**config.mk**
```make
export PLATFORM = asap7
export DESIGN_NAME = local_network_interface_flat
export DESIGN_NICKNAME = d
export VERILOG_FILES = /design/src/rtl/local_network_interface_if.sv /design/src/rtl/local_network_interface.sv /design/src/flat_wrapper.sv
export SDC_FILE = /design/constraint.sdc
export NUM_CORES = 1
export LEC_CHECK = 0
export BUFFER_PORTS_ARGS = -buffer_cell BUFx2_ASAP7_75t_R
export CORE_UTILIZATION = 60
export CORNER = TC
export CTS_CLUSTER_DIAMETER = 8
export DETAILED_ROUTE_END_ITERATION = 6
export PLACE_DENSITY = 0.84
export SYNTH_ARGS = -nofsm -noshare
export SYNTH_HDL_FRONTEND = slang
export SYNTH_SLANG_ARGS = --single-unit
export TNS_END_PERCENT = 50
```
**constraint.sdc**
```tcl
# times in ps, capacitances in fF
create_clock -name clk -period 800 [get_ports clk]
set_input_delay 160 -clock clk [delete_from_list [all_inputs] [get_ports clk]]
set_output_delay 160 -clock clk [all_outputs]
set_load 2 [all_outputs]
```
**src/rtl/local_network_interface_if.sv**
```systemverilog
// Core/router-facing signal bundle for the local network interface.
// slave = the NI itself, master = whatever drives it (core + router model).
interface local_network_interface_if #(
    parameter int DATA_W = 16
);
    logic              tx_req_i;
    logic [DATA_W-1:0] tx_dest_i;
    logic              tx_ack_o;
    logic              tx_pld_valid_i;
    logic [DATA_W-1:0] tx_pld_i;
    logic              tx_pld_ready_o;
    logic [DATA_W-1:0] ni_data_o;
    logic              ni_valid_o;
    logic              ni_credit_i;
    logic [DATA_W-1:0] ni_data_i;
    logic              ni_valid_i;
    logic              ni_credit_o;
    logic [DATA_W-1:0] rx_data_o;
    logic              rx_valid_o;
    logic              rx_head_o;
    logic              rx_ready_i;
    logic              err_overflow_o;
    logic [15:0]       stat_tx_pkts_o;
    logic [15:0]       stat_rx_pkts_o;

    modport slave (
        input  tx_req_i, tx_dest_i, tx_pld_valid_i, tx_pld_i, ni_credit_i,
               ni_data_i, ni_valid_i, rx_ready_i,
        output tx_ack_o, tx_pld_ready_o, ni_data_o, ni_valid_o, ni_credit_o,
               rx_data_o, rx_valid_o, rx_head_o, err_overflow_o,
               stat_tx_pkts_o, stat_rx_pkts_o
    );

    modport master (
        output tx_req_i, tx_dest_i, tx_pld_valid_i, tx_pld_i, ni_credit_i,
               ni_data_i, ni_valid_i, rx_ready_i,
        input  tx_ack_o, tx_pld_ready_o, ni_data_o, ni_valid_o, ni_credit_o,
               rx_data_o, rx_valid_o, rx_head_o, err_overflow_o,
               stat_tx_pkts_o, stat_rx_pkts_o
    );
endinterface

```
**src/rtl/local_network_interface.sv**
```systemverilog
// Local-port network interface: credit-controlled TX packetizer plus RX ejection FIFO.
// Optional packet statistics counters are built when NI_STATS_EN is defined.
//
// state  | meaning
// S_IDLE | waiting for a core request; tx_ack_o pulses on acceptance
// S_HEAD | destination latched, header flit waits for a credit
// S_BODY | streaming PKT_LEN-1 body words, one per valid word with a credit
module local_network_interface #(
    parameter int DATA_W   = 16,
    parameter int PKT_LEN  = 4,
    parameter int CREDITS  = 8,
    parameter int EJ_DEPTH = 8
) (
    input logic                       clk,
    input logic                       reset,
    local_network_interface_if.slave  bus
);

    localparam int CW = $clog2(CREDITS + 1);
    localparam int BW = $clog2(PKT_LEN);
    localparam int PW = $clog2(EJ_DEPTH);
    localparam int FW = $clog2(EJ_DEPTH + 1);

    localparam logic [CW-1:0] CRED_MAX  = CW'(CREDITS);
    localparam logic [BW-1:0] LAST_BODY = BW'(PKT_LEN - 2);
    localparam logic [BW-1:0] LAST_IDX  = BW'(PKT_LEN - 1);
    localparam logic [FW-1:0] FIFO_FULL = FW'(EJ_DEPTH);

    typedef enum logic [1:0] {
        S_IDLE,
        S_HEAD,
        S_BODY
    } tx_state_t;

    tx_state_t         state, state_nxt;
    logic [CW-1:0]     credit_cnt;
    logic [BW-1:0]     body_cnt;
    logic [DATA_W-1:0] dest_q;
    logic [DATA_W-1:0] ni_data_q;
    logic              ni_valid_q;
    logic              can_send;
    logic              tx_ack;
    logic              pld_ready;
    logic              send_head;
    logic              send_body;
    logic              send;

    assign can_send = (credit_cnt != '0);
    assign send     = send_head | send_body;

    always_ff @(posedge clk or posedge reset) begin
        if (reset) state <= S_IDLE;
        else       state <= state_nxt;
    end

    always_comb begin
        state_nxt = state;
        tx_ack    = 1'b0;
        pld_ready = 1'b0;
        send_head = 1'b0;
        send_body = 1'b0;
        case (state)
            S_IDLE: begin
                if (bus.tx_req_i) begin
                    tx_ack    = 1'b1;
                    state_nxt = S_HEAD;
                end
            end
            S_HEAD: begin
                if (can_send) begin
                    send_head = 1'b1;
                    state_nxt = S_BODY;
                end
            end
            S_BODY: begin
                if (bus.tx_pld_valid_i && can_send) begin
                    send_body = 1'b1;
                    pld_ready = 1'b1;
                    if (body_cnt == LAST_BODY) state_nxt = S_IDLE;
                end
            end
            default: state_nxt = S_IDLE;
        endcase
    end

    always_ff @(posedge clk or posedge reset) begin
        if (reset) begin
            dest_q     <= '0;
            body_cnt   <= '0;
            ni_data_q  <= '0;
            ni_valid_q <= 1'b0;
        end else begin
            if (tx_ack) dest_q <= bus.tx_dest_i;
            if (send_head)      body_cnt <= '0;
            else if (send_body) body_cnt <= body_cnt + 1'b1;
            // data holds its last flit between sends; only valid drops
            if (send_head)      ni_data_q <= dest_q;
            else if (send_body) ni_data_q <= bus.tx_pld_i;
            ni_valid_q <= send;
        end
    end

    // a credit arriving together with a send cancels out; at the ceiling extra credits vanish
    always_ff @(posedge clk or posedge reset) begin
        if (reset) begin
            credit_cnt <= CRED_MAX;
        end else if (send && !bus.ni_credit_i) begin
            credit_cnt <= credit_cnt - 1'b1;
        end else if (!send && bus.ni_credit_i && (credit_cnt != CRED_MAX)) begin
            credit_cnt <= credit_cnt + 1'b1;
        end
    end

    assign bus.tx_ack_o       = tx_ack;
    assign bus.tx_pld_ready_o = pld_ready;
    assign bus.ni_data_o      = ni_data_q;
    assign bus.ni_valid_o     = ni_valid_q;

    logic [DATA_W-1:0] mem [EJ_DEPTH];
    logic [PW-1:0]     wr_ptr;
    logic [PW-1:0]     rd_ptr;
    logic [FW-1:0]     fifo_cnt;
    logic [BW-1:0]     rx_idx;
    logic              fifo_full;
    logic              rx_valid;
    logic              pop;
    logic              push;
    logic              credit_q;
    logic              overflow_q;

    assign fifo_full = (fifo_cnt == FIFO_FULL);
    assign rx_valid  = (fifo_cnt != '0);
    assign pop       = rx_valid & bus.rx_ready_i;
    // a pop frees the slot in the same cycle, so a write at full is legal then
    assign push      = bus.ni_valid_i & (~fifo_full | pop);

    always_ff @(posedge clk) begin
        if (push) mem[wr_ptr] <= bus.ni_data_i;
    end

    always_ff @(posedge clk or posedge reset) begin
        if (reset) begin
            wr_ptr     <= '0;
            rd_ptr     <= '0;
            fifo_cnt   <= '0;
            rx_idx     <= '0;
            credit_q   <= 1'b0;
            overflow_q <= 1'b0;
        end else begin
            if (push) wr_ptr <= wr_ptr + 1'b1;
            if (pop) begin
                rd_ptr <= rd_ptr + 1'b1;
                rx_idx <= (rx_idx == LAST_IDX) ? '0 : rx_idx + 1'b1;
            end
            if (push && !pop)      fifo_cnt <= fifo_cnt + 1'b1;
            else if (pop && !push) fifo_cnt <= fifo_cnt - 1'b1;
            credit_q <= pop;
            if (bus.ni_valid_i && fifo_full && !pop) overflow_q <= 1'b1;
        end
    end

    assign bus.rx_valid_o     = rx_valid;
    assign bus.rx_data_o      = rx_valid ? mem[rd_ptr] : '0;
    assign bus.rx_head_o      = rx_valid && (rx_idx == '0);
    assign bus.ni_credit_o    = credit_q;
    assign bus.err_overflow_o = overflow_q;

`ifdef NI_STATS_EN
    logic [15:0] stat_tx_q;
    logic [15:0] stat_rx_q;
    logic        tx_pkt_done;
    logic        rx_pkt_done;

    assign tx_pkt_done = send_body && (body_cnt == LAST_BODY);
    assign rx_pkt_done = pop && (rx_idx == LAST_IDX);

    always_ff @(posedge clk or posedge reset) begin
        if (reset) begin
            stat_tx_q <= '0;
            stat_rx_q <= '0;
        end else begin
            if (tx_pkt_done) stat_tx_q <= stat_tx_q + 16'd1;
            if (rx_pkt_done) stat_rx_q <= stat_rx_q + 16'd1;
        end
    end

    assign bus.stat_tx_pkts_o = stat_tx_q;
    assign bus.stat_rx_pkts_o = stat_rx_q;
`else
    assign bus.stat_tx_pkts_o = 16'd0;
    assign bus.stat_rx_pkts_o = 16'd0;
`endif

endmodule

```
**src/flat_wrapper.sv**
```systemverilog
// flat-port wrapper written by rule: the top's interface ports become plain ports
module local_network_interface_flat 
#(
    parameter int DATA_W   = 16,
    parameter int PKT_LEN  = 4,
    parameter int CREDITS  = 8,
    parameter int EJ_DEPTH = 8
)
  (clk, reset, bus_tx_req_i, bus_tx_dest_i, bus_tx_pld_valid_i, bus_tx_pld_i, bus_ni_credit_i, bus_ni_data_i, bus_ni_valid_i, bus_rx_ready_i, bus_tx_ack_o, bus_tx_pld_ready_o, bus_ni_data_o, bus_ni_valid_o, bus_ni_credit_o, bus_rx_data_o, bus_rx_valid_o, bus_rx_head_o, bus_err_overflow_o, bus_stat_tx_pkts_o, bus_stat_rx_pkts_o);
  local_network_interface_if #(.DATA_W(DATA_W)) bus_i ();
  input logic clk;
  input logic reset;
  input wire logic [$bits(bus_i.tx_req_i)-1:0] bus_tx_req_i;
  input wire logic [$bits(bus_i.tx_dest_i)-1:0] bus_tx_dest_i;
  input wire logic [$bits(bus_i.tx_pld_valid_i)-1:0] bus_tx_pld_valid_i;
  input wire logic [$bits(bus_i.tx_pld_i)-1:0] bus_tx_pld_i;
  input wire logic [$bits(bus_i.ni_credit_i)-1:0] bus_ni_credit_i;
  input wire logic [$bits(bus_i.ni_data_i)-1:0] bus_ni_data_i;
  input wire logic [$bits(bus_i.ni_valid_i)-1:0] bus_ni_valid_i;
  input wire logic [$bits(bus_i.rx_ready_i)-1:0] bus_rx_ready_i;
  output wire logic [$bits(bus_i.tx_ack_o)-1:0] bus_tx_ack_o;
  output wire logic [$bits(bus_i.tx_pld_ready_o)-1:0] bus_tx_pld_ready_o;
  output wire logic [$bits(bus_i.ni_data_o)-1:0] bus_ni_data_o;
  output wire logic [$bits(bus_i.ni_valid_o)-1:0] bus_ni_valid_o;
  output wire logic [$bits(bus_i.ni_credit_o)-1:0] bus_ni_credit_o;
  output wire logic [$bits(bus_i.rx_data_o)-1:0] bus_rx_data_o;
  output wire logic [$bits(bus_i.rx_valid_o)-1:0] bus_rx_valid_o;
  output wire logic [$bits(bus_i.rx_head_o)-1:0] bus_rx_head_o;
  output wire logic [$bits(bus_i.err_overflow_o)-1:0] bus_err_overflow_o;
  output wire logic [$bits(bus_i.stat_tx_pkts_o)-1:0] bus_stat_tx_pkts_o;
  output wire logic [$bits(bus_i.stat_rx_pkts_o)-1:0] bus_stat_rx_pkts_o;
  assign bus_i.tx_req_i = bus_tx_req_i;
  assign bus_i.tx_dest_i = bus_tx_dest_i;
  assign bus_i.tx_pld_valid_i = bus_tx_pld_valid_i;
  assign bus_i.tx_pld_i = bus_tx_pld_i;
  assign bus_i.ni_credit_i = bus_ni_credit_i;
  assign bus_i.ni_data_i = bus_ni_data_i;
  assign bus_i.ni_valid_i = bus_ni_valid_i;
  assign bus_i.rx_ready_i = bus_rx_ready_i;
  assign bus_tx_ack_o = bus_i.tx_ack_o;
  assign bus_tx_pld_ready_o = bus_i.tx_pld_ready_o;
  assign bus_ni_data_o = bus_i.ni_data_o;
  assign bus_ni_valid_o = bus_i.ni_valid_o;
  assign bus_ni_credit_o = bus_i.ni_credit_o;
  assign bus_rx_data_o = bus_i.rx_data_o;
  assign bus_rx_valid_o = bus_i.rx_valid_o;
  assign bus_rx_head_o = bus_i.rx_head_o;
  assign bus_err_overflow_o = bus_i.err_overflow_o;
  assign bus_stat_tx_pkts_o = bus_i.stat_tx_pkts_o;
  assign bus_stat_rx_pkts_o = bus_i.stat_rx_pkts_o;
  local_network_interface #(.DATA_W(DATA_W), .PKT_LEN(PKT_LEN), .CREDITS(CREDITS), .EJ_DEPTH(EJ_DEPTH)) u_core (.clk(clk), .reset(reset), .bus(bus_i));
endmodule
```
Word level (Yosys, flattened, before mapping)
Memory sizes are Yosys's and may differ from the RTL's.
Cells that the tools add are included.
{ "word_totals": {"elab_cells": 80, "input_bits": 55, "ram_bits": 128, "output_inout_bits": 71, "memories": 1, "register_bits": 55} }
{ "memory_table": {"columns": ["name", "words", "word_bits", "read_ports", "rd_clocked_by_memory_dff", "write_ports", "line", "text"], "rows": [
  ["u_core.mem", 8, 16, 1, 0, 1, "local_network_interface.sv:119", "logic [DATA_W-1:0] mem [EJ_DEPTH];"]
]} }
{ "classes": {"n_addsub": 8, "reduce_logical": 21, "bitwise": 5, "n_mux": 23, "n_eq_ne": 10} }
{ "ops": {"columns": ["op", "n"], "rows": [
  ["$mux W16", 3],
  ["$mux W4", 4],
  ["$mux W2", 7],
  ["$logic_and A1 B1 Y1", 9],
  ["$add A4 B1 Y4 const B", 2],
  ["$mux W1", 8],
  ["$reduce_bool A4 Y1", 2],
  ["$sub A4 B1 Y4 const B", 2],
  ["$add A3 B1 Y3 const B", 2],
  ["$eq A2 B2 Y1 const B", 3],
  ["$ne A2 B1 Y1 const B", 3],
  ["$pmux W2 S3", 1],
  ["$reduce_bool A2 Y1", 3],
  ["$add A2 B1 Y2 const B", 2],
  ["$eq A4 B4 Y1 const B", 1],
  ["$logic_not A1 Y1", 4],
  ["$logic_not A2 Y1", 2],
  ["$ne A4 B4 Y1 const B", 1],
  ["$reduce_and A4 Y1", 1],
  ["$and A1 B1 Y1", 2],
  ["$eq A2 B1 Y1 const B", 1],
  ["$ne A2 B2 Y1 const B", 1],
  ["$or A1 B1 Y1", 2],
  ["$not A1 Y1", 1]
]} }

Longest topological paths before layout
Gate-level depths: netlist (run 1).
{ "logic_depth": {"word_depth": 10, "depth_mapped": 12, "ltp_nobuf": 11} }

Worst setup path after synthesis (run 1)
No wires, ideal clock.
{ "synth_path": {"kind": "input to register", "start": "input bus_rx_ready_i", "end": "register u_core.fifo_cnt[3]", "n_path_buf": 1, "arrival_ps": 432.2, "required_ps": 791.3, "setup_time_ps": 8.7, "path_slack_ps": 359.2, "stages": 12, "path_cell_list": "INVx1 OR2x2 BUFx2 AND2x2 INVx2 FAx1 INVx1 FAx1 INVx1 OR3x1 AO33x2 AO21x1"} }
{ "synth_between": {"elab_chain_len": 6, "elab_cells_between_ends": 9, "cone_classes": "mux (1); bitwise (3); reduce/logical (5)"} }
{ "synth_rtl": {"columns": ["element", "line", "text"], "rows": [
  ["from (decl)", "flat_wrapper.sv:20", "input wire logic [$bits(bus_i.rx_ready_i)-1:0] bus_rx_ready_i;"],
  ["$and A1 B1 Y1 *", "local_network_interface.sv:133", "assign pop = rx_valid & bus.rx_ready_i;"],
  ["$or A1 B1 Y1", "local_network_interface.sv:135", "assign push = bus.ni_valid_i & (~fifo_full | pop);"],
  ["$and A1 B1 Y1", "local_network_interface.sv:135", null],
  ["$logic_not A1 Y1", "local_network_interface.sv:156", "else if (pop && !push) fifo_cnt <= fifo_cnt - 1'b1;"],
  ["$logic_and A1 B1 Y1", "local_network_interface.sv:156", null],
  ["$reduce_bool A2 Y1 (no source line)", null, null],
  ["to (signal assigned)", "local_network_interface.sv:155", "if (push && !pop) fifo_cnt <= fifo_cnt + 1'b1;"],
  ["to (signal assigned)", "local_network_interface.sv:156", null],
  ["to (decl)", "local_network_interface.sv:122", "logic [FW-1:0] fifo_cnt;"]
]} }
Every way passes the cells marked *; elsewhere a longest branch is shown, timed or not.
A chain may end at the register's enable or synchronous reset.

Worst setup path after layout (run 1)
{ "layout_path": {"start": "register u_core.rd_ptr[0]", "end": "output bus_rx_data_o[11]"} }
{ "layout_between": {"elab_chain_len": 2} }
{ "layout_rtl": {"columns": ["element", "line", "text"], "rows": [
  ["from (decl)", "local_network_interface.sv:121", "logic [PW-1:0] rd_ptr;"],
  ["from (signal assigned)", "local_network_interface.sv:152", "rd_ptr <= rd_ptr + 1'b1;"],
  ["$mem_v2 Z8 W16", null, null],
  ["$mux W16", "local_network_interface.sv:163", "assign bus.rx_data_o = rx_valid ? mem[rd_ptr] : '0;"],
  ["to (decl)", "flat_wrapper.sv:26", "output wire logic [$bits(bus_i.rx_data_o)-1:0] bus_rx_data_o;"]
]} }
No other way between the ends.

==> flow_summary_export.csv, run 1 <==
group,metric,value,unit
outcome,status,"finished clean",
flow_run,maxCapViolCount,0,
layout,final_nets,1143,
power_and_ir_drop,p_per_area,11300,mW/mm^2
detailed_routing,via_per_inst,7.06,
place,dp_hpwl,1470,um
detailed_routing,post-route-drc-count,0,
sta,fin_tns_setup,0,ps
detailed_routing,wl_per_cell,1.92,um
global_route,grt.total_usage,10.2,%
worst_setup_path,crit_type,"reg -> out",
detailed_routing,wl_m3,1140,um
layout,layout_commonest_cell,"NOR2x1",
detailed_routing,dr.pass1.iters,3,
detailed_routing,final_antenna_net_count,0,
power_and_ir_drop,power.share.clock,16.9,%
hold_path,hold_path_class,"reg -> reg",
detailed_routing,initialDrtViolationCount,178,
power_and_ir_drop,ir_drop,3.07,mV
cts,ctsHtreeMaxLevel,4,
worst_setup_path,cp_max_fo,44,
floorplan,die_y,16.6,um
layout,nFillCells,1058,
cts,holdBufCountCts,0,
cts,cts_setup_buffers,0,
floorplan,start_util,61.3,%
sta,rsz0062_at_grt,"no",
power_and_ir_drop,p_switching,0.537,mW
worst_setup_path,end_kind,"output port",
cts,numCtsBuffers,17,
synth,yosys.area_share.simple,22.3,%
sta,hold_violations,0,
cts,clkLatencyLatePin,85,ps
sta,post-route-period-util,77.4,%
sta,skew,5.99,ps
layout,final_cell_count_no_fill,1204,
place,place_inst,1172,
power_and_ir_drop,switching_share,33.8,%
synth,synthXorXnorAreaFrac,1.26,%
sta,hold_ws,65.2,ps
sta,slew_headroom,19.0,%
global_route,grt_pass1_wl,3710,um
detailed_routing,route.m4.wl,226,um
sta,max_freq,1620,MHz
cts,cts_sinks,183,
floorplan,die_area,274,um^2
sta,slew_violations,0,
place,port_buffers,93,
power_and_ir_drop,p_int,1.05,mW
global_route,grt_pass1_vias,7563,
detailed_routing,vias,8499,
power_and_ir_drop,p_seq_share,39.8,%
worst_setup_path,critPathLaunchType,"flip-flop",
cts,ctsRootBufferMaster,"BUFx4",
global_route,grt_max_degree,56,
worst_setup_path,required,640,ps
sta,worst_pin_slew,259,ps
worst_setup_path,cp_data_arrival_time,459,ps
sta,fin_crit,619,ps
detailed_routing,wl,2320,um
layout,syn_to_final_growth,10.2,%
detailed_routing,top_layer_used,"M5",
floorplan,fp.dieW,16.6,um
synth,ys_seq_area_share,45.7,%
layout,final_cell_area,140,um^2
place,place_area,134,um^2
power_and_ir_drop,p_comb_share,43.3,%
sta,setup-violations-final,0,
cts,cts_buffer_depth,2,
floorplan,rows,53,
synth,synth_compound_area_share,20.0,%
global_route,grt-ovfl-total,0,
synth,yosys_warnings,1,
place,place.gp.congestion,0.530,
layout,n_antenna_cell,0,
cts,cts_tree,"built",
synth,synth_area_per_cell,0.130,um^2
cts,clk_pin_slew,17,ps
synth,synth-seq-cells,183,
layout,final_cell_mix,"NOR2x1, DFFHQNx1, AO21x1, INVx1, NAND2x1",
synth,yosys.area_share.adder,0.481,%
synth,synth_area,127,um^2
cts,cts_resized,0,
layout,drive_gt1_share,24.7,%
detailed_routing,drt-m2-wl,893,um
synth,async_flop_share,30.1,%
synth,synthCells,977,
synth,yosysUniqueCellTypes,34,
synth,synth_comb_area_leader,"simple AND/OR/NAND/NOR gates",
synth,synth_flop_cell,"DFFHQNx1",
floorplan,fp.coreArea,208,um^2
floorplan,num_io_pins,126,
power_and_ir_drop,leakagePower,101,nW
-- power groups by stage --
stage | registers [mW] | clock network [mW] | logic (mW)
finish | 0.632 | 0.268 | 0.689
global route | 0.641 | 0.277 | 0.723
CTS | 0.633 | 0.269 | 0.690
detailed placement | 0.639 | 0 | 0.684
global placement | 0.639 | 0 | 0.676
floorplan | 0.615 | 0 | 0.622
-- sequential cells by signal (all words and copies together) (netlist names) --
| signal | count |
|---|---|
| u_core.mem | 128 |
| u_core.bus.ni_data_o | 16 |
| u_core.dest_q | 16 |
| u_core.credit_cnt | 4 |
| u_core.fifo_cnt | 4 |
| u_core.rd_ptr | 3 |
| u_core.wr_ptr | 3 |
| u_core.body_cnt | 2 |
| u_core.rx_idx | 2 |
| u_core.state | 2 |
| u_core.bus.err_overflow_o | 1 |
| u_core.bus.ni_credit_o | 1 |
| u_core.bus.ni_valid_o | 1 |
-- metrics by stage --
step                power (mW)  utilization [%]  setup slack [ps]
finish                    1.59             67.5               181
global route              1.64             67.5               168
CTS                       1.59             67.5               188
detailed placement        1.32             64.3               281
global placement          1.32             64.3               283
floorplan                 1.24                -               359
-- layer usage --
metal  up-vias  global-route usage (%)
M7           -                       0
M6           0                       0
M5           0                    2.77
M4          72                    2.81
M3         503                    20.2
M2        4628                    24.1
M1        3296                       -
-- Yosys cell counts, types with 7 or more instances --
library cell | n | area share, %
DFFHQNx1 | 128 | 29
OR3x1 | 41 | 2.8
DFFASRHQNx1 | 55 | 16
NOR2x1 | 133 | 9.1
AND2x2 | 7 | 0.48
AO21x1 | 120 | 8.2
AO221x1 | 16 | 1.8
INVx1 | 112 | 3.8
NAND2x1 | 98 | 6.7
BUFx2 | 69 | 4.0
AND3x1 | 21 | 1.4
BUFx3 | 13 | 0.89
BUFx6f | 7 | 0.80
OA211x2 | 65 | 6.0
OA21x2 | 39 | 3.1
-- critical path, cell delays in order (launching register included) --
cell         delay, ps
DFFASRHQNx1        163
BUFx6f              70
NAND2x1             14
OA211x2             36
OR3x1               31
AND3x1              21
BUFx2               24
-- kinds of logic after synthesis --
family | Yosys count
AO/OA/AOI/OAI | 249
XOR/XNOR | 10
adder cells (fa/ha/maj) | 3
buffers and inverters | 210
flip-flops | 183
other | 2
AND/OR/NAND/NOR | 320
-- final timing paths --
kind / start / endpoint / slack, ps / depth (start not counted)
max: u_core.rd_ptr[0]$_DFFE_PP0P_ / bus_rx_data_o[11] / 181 / 6
min: u_core.fifo_cnt[0]$_DFFE_PP0P_ / u_core.fifo_cnt[0]$_DFFE_PP0P_ / 65 / 1
max reg2reg: u_core.credit_cnt[2]$_DFFE_PP0P_ / u_core.credit_cnt[2]$_DFFE_PP0P_ / 406 / 9
min reg2reg: u_core.fifo_cnt[0]$_DFFE_PP0P_ / u_core.fifo_cnt[0]$_DFFE_PP0P_ / 65 / 1
max in group asynchronous: reset / u_core.credit_cnt[3]$_DFFE_PP1P_ / 576 / 2
min in group asynchronous: reset / u_core.fifo_cnt[3]$_DFFE_PP0P_ / 125 / 2
-- layout make-up --
cell class	count	area, um^2	area share (%)
well taps	106	3.09	2.20
tie cells	87	3.81	2.71
flip-flops and latches	183	58.2	41.5
clock buffers	27	6.20	4.42
inverters	115	5.09	3.63
repair buffers	99	7.42	5.29
clock inverters	5	0.423	0.301
multi-input cells	582	56.1	40.0
Note: power is estimated with default switching activity, not from simulation.
==> run 2, diff against run 1 <==
- CORE_UTILIZATION: 60 -> 53
- PLACE_DENSITY: 0.84 -> 0.78
- clock period: 800 -> 540 ps (I/O delays scaled with it)
==> flow_summary_export.csv, run 2 (synthesis results as in run 1) <==
group,metric,value,unit
worst_setup_path,crit_chain,"BUFx10 > OA211x2 > OR3x1 > AND3x1 > BUFx2",
flow_run,maxCapViolCount,0,
sta,hold_violations,0,
global_route,grt-ovfl-total,0,
cts,cts_resized,0,
worst_setup_path,cpLargestDelayFamily,"compound AO/OA/AOI/OAI gates",
detailed_routing,via_per_inst,6.84,
sta,fin_tns_setup,0,ps
cts,cts_sinks,183,
layout,final_cell_count_no_fill,1213,
sta,post-route-period-util,94.3,%
layout,final_cell_mix,"NOR2x1, DFFHQNx1, AO21x1, INVx1, NAND2x1",
worst_setup_path,required,432,ps
detailed_routing,final_antenna_net_count,0,
sta,fin_crit,509,ps
worst_setup_path,cp_max_fo,131,
cts,holdBufCountCts,0,
sta,max_freq,1960,MHz
worst_setup_path,end_kind,"output port",
worst_setup_path,crit_type,"reg -> out",
floorplan,fp.coreArea,238,um^2
floorplan,fp.dieW,17.5,um
place,dp_hpwl,1400,um
layout,n_antenna_cell,0,
place,place_inst,1181,
hold_path,hold_path_class,"in -> reg",
floorplan,die_area,306,um^2
layout,final_nets,1144,
worst_setup_path,cp_num_buf_inv,2,
global_route,grt_pass1_wl,3590,um
cts,ctsRootBufferMaster,"BUFx4",
layout,largest_register_ffs,128,
power_and_ir_drop,ir_drop,5.83,mV
sta,hold_ws,42.2,ps
power_and_ir_drop,leakagePower,99.0,nW
detailed_routing,wl,2250,um
global_route,grt_pass1_vias,7533,
place,port_buffers,93,
sta,setup_slack,30.9,ps
floorplan,num_io_pins,126,
layout,layout_commonest_cell,"NOR2x1",
cts,clkLatencyLatePin,87,ps
outcome,status,"finished clean",
cts,clk_pin_slew,21,ps
cts,ctsHtreeMaxLevel,4,
worst_setup_path,cp_slowest_stage_delay,73,ps
floorplan,start_util,53.6,%
worst_setup_path,cp_data_arrival_time,401,ps
sta,slew_violations,0,
power_and_ir_drop,p_per_area,16200,mW/mm^2
detailed_routing,wl_per_cell,1.85,um
floorplan,rows,57,
floorplan,die_y,17.5,um
global_route,grt_max_degree,132,
sta,slew_headroom,28.4,%
layout,top_register,"u_core.mem",
place,dp_slack,112,ps
worst_setup_path,critPathLaunchType,"flip-flop",
sta,skew,7.18,ps
global_route,grt.total_usage,9.03,%
detailed_routing,dr.pass1.iters,4,
detailed_routing,post-route-drc-count,0,
detailed_routing,vias,8299,
sta,setup-violations-final,0,
cts,cts_setup_buffers,0,
power_and_ir_drop,total_power,2.27,mW
sta,worst_pin_slew,229,ps
cts,cts_buffer_depth,2,
detailed_routing,initialDrtViolationCount,168,
cts,cts_tree,"built",
layout,drive_gt1_share,24.7,%
cts,numCtsBuffers,17,
place,place.gp.congestion,0.533,
sta,rsz0062_at_grt,"no",
layout,syn_to_final_growth,10.4,%
worst_setup_path,worst_path_max_delay_cell,"OA211x2",
==> run 2: cell count changes in the layout (fill, tap and decap cells not counted), moves of 2 or more <==
cell	change
BUFx4f	-3
BUFx24	-5
CKINVDCx6p67	+3
INVx4	+2
CKINVDCx5p33	+3
==> run 2: layout make-up <==
class | instances | area [um^2]
repair buffers | 100 | 7.57
multi-input cells | 582 | 56.1
well taps | 114 | 3.32
flip-flops and latches | 183 | 58.2
fillers | 1239 | 97.1
tie cells | 87 | 3.81
inverters | 115 | 5.09
clock buffers | 17 | 3.37
clock inverters | 15 | 3.12
==> run 2: per-layer routing <==
layer  part of all wire [%]  track usage (%)  vias up  wire [um]
M6                        0                0        0          0
M3                       48             18.5      479       1090
M4                       11             3.07       77        239
M2                       38             20.5     4445        860
M7                        0                0        -          0
M5                      2.7             2.16        0         61
M1                        -                -     3298          -
==> run 2: stage by stage <==
step / utilization (%) / instance area (um^2)
final: 59.1 / 141
after global routing: 59.1 / 141
after CTS: 59.1 / 141
after detailed placement: 56.4 / 134
after global placement: 56.4 / 134
after floorplan: - / 131
==> run 2: worst paths after layout <==
kind	slack (ps)	cells after the start	endpoint	start
max	31	5	bus_rx_data_o[2]	u_core.rd_ptr[0]$_DFFE_PP0P_
min	42	2	u_core.dest_q[3]$_DFFE_PP0P_	bus_tx_dest_i[3]
max reg2reg	151	9	u_core.credit_cnt[2]$_DFFE_PP0P_	u_core.credit_cnt[1]$_DFFE_PP0P_
min reg2reg	65	1	u_core.fifo_cnt[0]$_DFFE_PP0P_	u_core.fifo_cnt[0]$_DFFE_PP0P_
max in group asynchronous	381	3	u_core.bus.ni_data_o[14]$_DFFE_PP0P_	reset
min in group asynchronous	46	2	u_core.rx_idx[0]$_DFFE_PP0P_	reset
==> run 2: power by group <==
| part | internal (mW) | leakage [nW] | total [mW] | switching, mW |
|---|---|---|---|---|
| combinational | 0.555 | 52.6 | 1.04 | 0.482 |
| clock | 0.149 | 7.17 | 0.321 | 0.172 |
| sequential | 0.760 | 39.3 | 0.914 | 0.154 |
==> run 3, diff against run 2 <==
- ABC_AREA: unset -> 1
==> flow_summary_export.csv, run 3 <==
group,metric,value,unit
cts,cts_buffer_depth,2,
layout,nFillCells,1243,
place,place.gp.congestion,0.555,
sta,post-route-period-util,91.3,%
cts,ctsHtreeMaxLevel,4,
floorplan,fp.coreArea,246,um^2
cts,ctsRootBufferMaster,"BUFx4",
worst_setup_path,worstReg2RegStart,"u_core.state[1]$_DFFE_PP0P_",
worst_setup_path,cp_data_arrival_time,385,ps
worst_setup_path,end_kind,"output port",
worst_setup_path,r2r_setup_slack,136,ps
synth,synth_flop_cell,"DFFHQNx1",
place,dp_slack,131,ps
floorplan,rows,58,
worst_setup_path,required,432,ps
cts,numCtsBuffers,17,
synth,yosys_warnings,1,
synth,synth_top_area_share,28.4,%
sta,slew_violations,0,
worst_setup_path,cp_max_fo,20,
worst_setup_path,crit_type,"reg -> out",
detailed_routing,route.m4.wl,260,um
outcome,status,"finished clean",
worst_setup_path,reg2regPathDepth,12,
sta,slew_headroom,35.0,%
cts,cts_setup_buffers,0,
layout,drive_gt1_share,16.3,%
floorplan,start_util,53.4,%
synth,synth_area_leaders,"DFFHQNx1, AO21x1, DFFASRHQNx1, OAI21x1, NAND2x1",
cts,cts_tree,"built",
detailed_routing,initialDrtViolationCount,189,
place,dp_hpwl,1700,um
synth,synth-seq-cells,183,
place,port_buffers,93,
floorplan,die_area,315,um^2
global_route,grt.total_usage,9.75,%
detailed_routing,via_per_inst,7.21,
detailed_routing,final_antenna_net_count,0,
worst_setup_path,cp_slowest_stage_delay,62,ps
layout,n_antenna_cell,0,
synth,ys_seq_area_share,44.2,%
layout,final_cell_mix,"AO21x1, DFFHQNx1, OAI21x1, BUFx2, NAND2x1",
power_and_ir_drop,ir_drop,8.47,mV
global_route,grt_pass1_wl,4090,um
layout,syn_to_final_growth,11.4,%
synth,async_flop_share,30.1,%
power_and_ir_drop,leakagePower,103,nW
sta,rsz0062_at_grt,"no",
layout,layout_commonest_cell,"AO21x1",
detailed_routing,vias,8950,
cts,cts_sinks,183,
hold_path,hold_path_class,"in -> async",
worst_setup_path,worst_path_max_delay_cell,"DFFASRHQNx1",
synth,yosysUniqueCellTypes,27,
synth,synthCells,999,
power_and_ir_drop,p_per_area,16900,mW/mm^2
cts,clk_pin_slew,22,ps
detailed_routing,wl,2550,um
worst_setup_path,cp_num_buf_inv,3,
sta,setup-violations-final,0,
cts,cts_resized,0,
detailed_routing,post-route-drc-count,0,
layout,top_register,"u_core.mem",
floorplan,die_y,17.7,um
sta,max_freq,2030,MHz
worst_setup_path,crit_chain,"INVx1 > BUFx3 > AO21x1 > AO21x1 > AND3x1 > NOR2x1 > BUFx2",
place,place_area,139,um^2
sta,hold_violations,0,
sta,skew,7.76,ps
layout,utilization,59.5,%
detailed_routing,wl_per_cell,2.05,um
global_route,grt-ovfl-total,0,
worst_setup_path,critPathLaunchType,"flip-flop",
detailed_routing,dr.pass1.iters,6,
detailed_routing,wl_m3,1230,um
layout,largest_register_ffs,128,
global_route,grt_max_degree,67,
sta,fin_tns_setup,0,ps
worst_setup_path,cpLargestDelayFamily,"buffers and inverters",
sta,worst_pin_slew,208,ps
worst_setup_path,r2r_end,"u_core.credit_cnt[2]$_DFFE_PP0P_",
cts,holdBufCountCts,0,
sta,fin_crit,493,ps
worst_setup_path,crit_top_cell,"AO21x1",
detailed_routing,drt-m2-wl,971,um
synth,synth_area_per_cell,0.132,um^2
layout,final_nets,1171,
floorplan,num_io_pins,126,
synth,synth_area,131,um^2
sta,setup_slack,47.0,ps
global_route,grt_pass1_vias,8095,
layout,final_cell_area,147,um^2
floorplan,fp.dieW,17.7,um
synth,synthTopCellsByCount,"AO21x1, DFFHQNx1, OAI21x1, BUFx2, NAND2x1",
cts,clkLatencyLatePin,88,ps
flow_run,maxCapViolCount,0,
synth,yosysTopAreaCell,"DFFHQNx1",
synth,yosysMostFrequentCell,"AO21x1",
[run 3: final cells by class]
cell class                 count  area (um^2)  area share (%)
tie                           87         3.81            2.60
tap                          116         3.38            2.31
timing repair buffer         108         8.15            5.56
sequential                   183         58.2            39.7
clock inverter                 9         1.62            1.10
inverter                      74         3.31            2.26
clock buffer                  23         5.44            3.71
multi-input combinational    642         62.6            42.7
[run 3: cell families after synthesis]
| group | synth area share, % |
|---|---|
| AOI/OAI and AO/OA | 30.9 |
| and+or+nand+nor | 15.2 |
| DFF | 44.2 |
| buffers and inverters | 8.05 |
| xor gates and xnor gates | 1.10 |
| adders and majority gates | 0.466 |
| other | 0.0665 |
[run 3: power by group]
group / leakage (nW) / switching, mW / internal (mW)
combinational: 54.7 / 0.666 / 0.534
clock: 9.68 / 0.166 / 0.227
sequential: 38.9 / 0.123 / 0.757
[run 3: metal layers]
metal,track usage (%),share of wire [%],vias to the layer above
M1,-,-,3472
M2,23.9,38,4788
M3,18.8,48,579
M4,2.35,10,111
M5,2.88,3.3,0
M6,0,0,0
M7,0,0,-
[run 3: metrics by stage]
step	power [mW]	cells	hold slack [ps]
finish	2.47	1242	23.1
global route	2.55	1242	20.2
CTS	2.48	1242	23.6
detailed placement	2.09	1210	61.3
global placement	2.08	1210	61.0
floorplan	1.93	1084	58.7
[run 3: worst max path at each step]
stage                                                start                               end  depth (start not counted)
after global placement         u_core.state[1]$_DFFE_PP0P_  u_core.credit_cnt[2]$_DFFE_PP0P_                         12
after global routing          u_core.rd_ptr[0]$_DFFE_PP0P_                  bus_rx_data_o[4]                          7
after floorplan           u_core.credit_cnt[2]$_DFFE_PP0P_  u_core.credit_cnt[2]$_DFFE_PP0P_                         10
after CTS                     u_core.rd_ptr[0]$_DFFE_PP0P_                 bus_rx_data_o[13]                          7
after detailed placement       u_core.state[1]$_DFFE_PP0P_  u_core.credit_cnt[2]$_DFFE_PP0P_                         12
final                         u_core.rd_ptr[1]$_DFFE_PP0P_                 bus_rx_data_o[13]                          7
[run 3: worst reg2reg max path, stage by stage (launching register included)]
cell         delay (ps)
DFFASRHQNx1          75
INVx1                19
NOR2x1               17
OAI21x1              11
BUFx3                43
OAI21x1              49
NAND2x2              37
INVx1                19
FAx1                 42
INVx1                28
AOI21x1              20
OAI21x1              12
NAND2x1              15
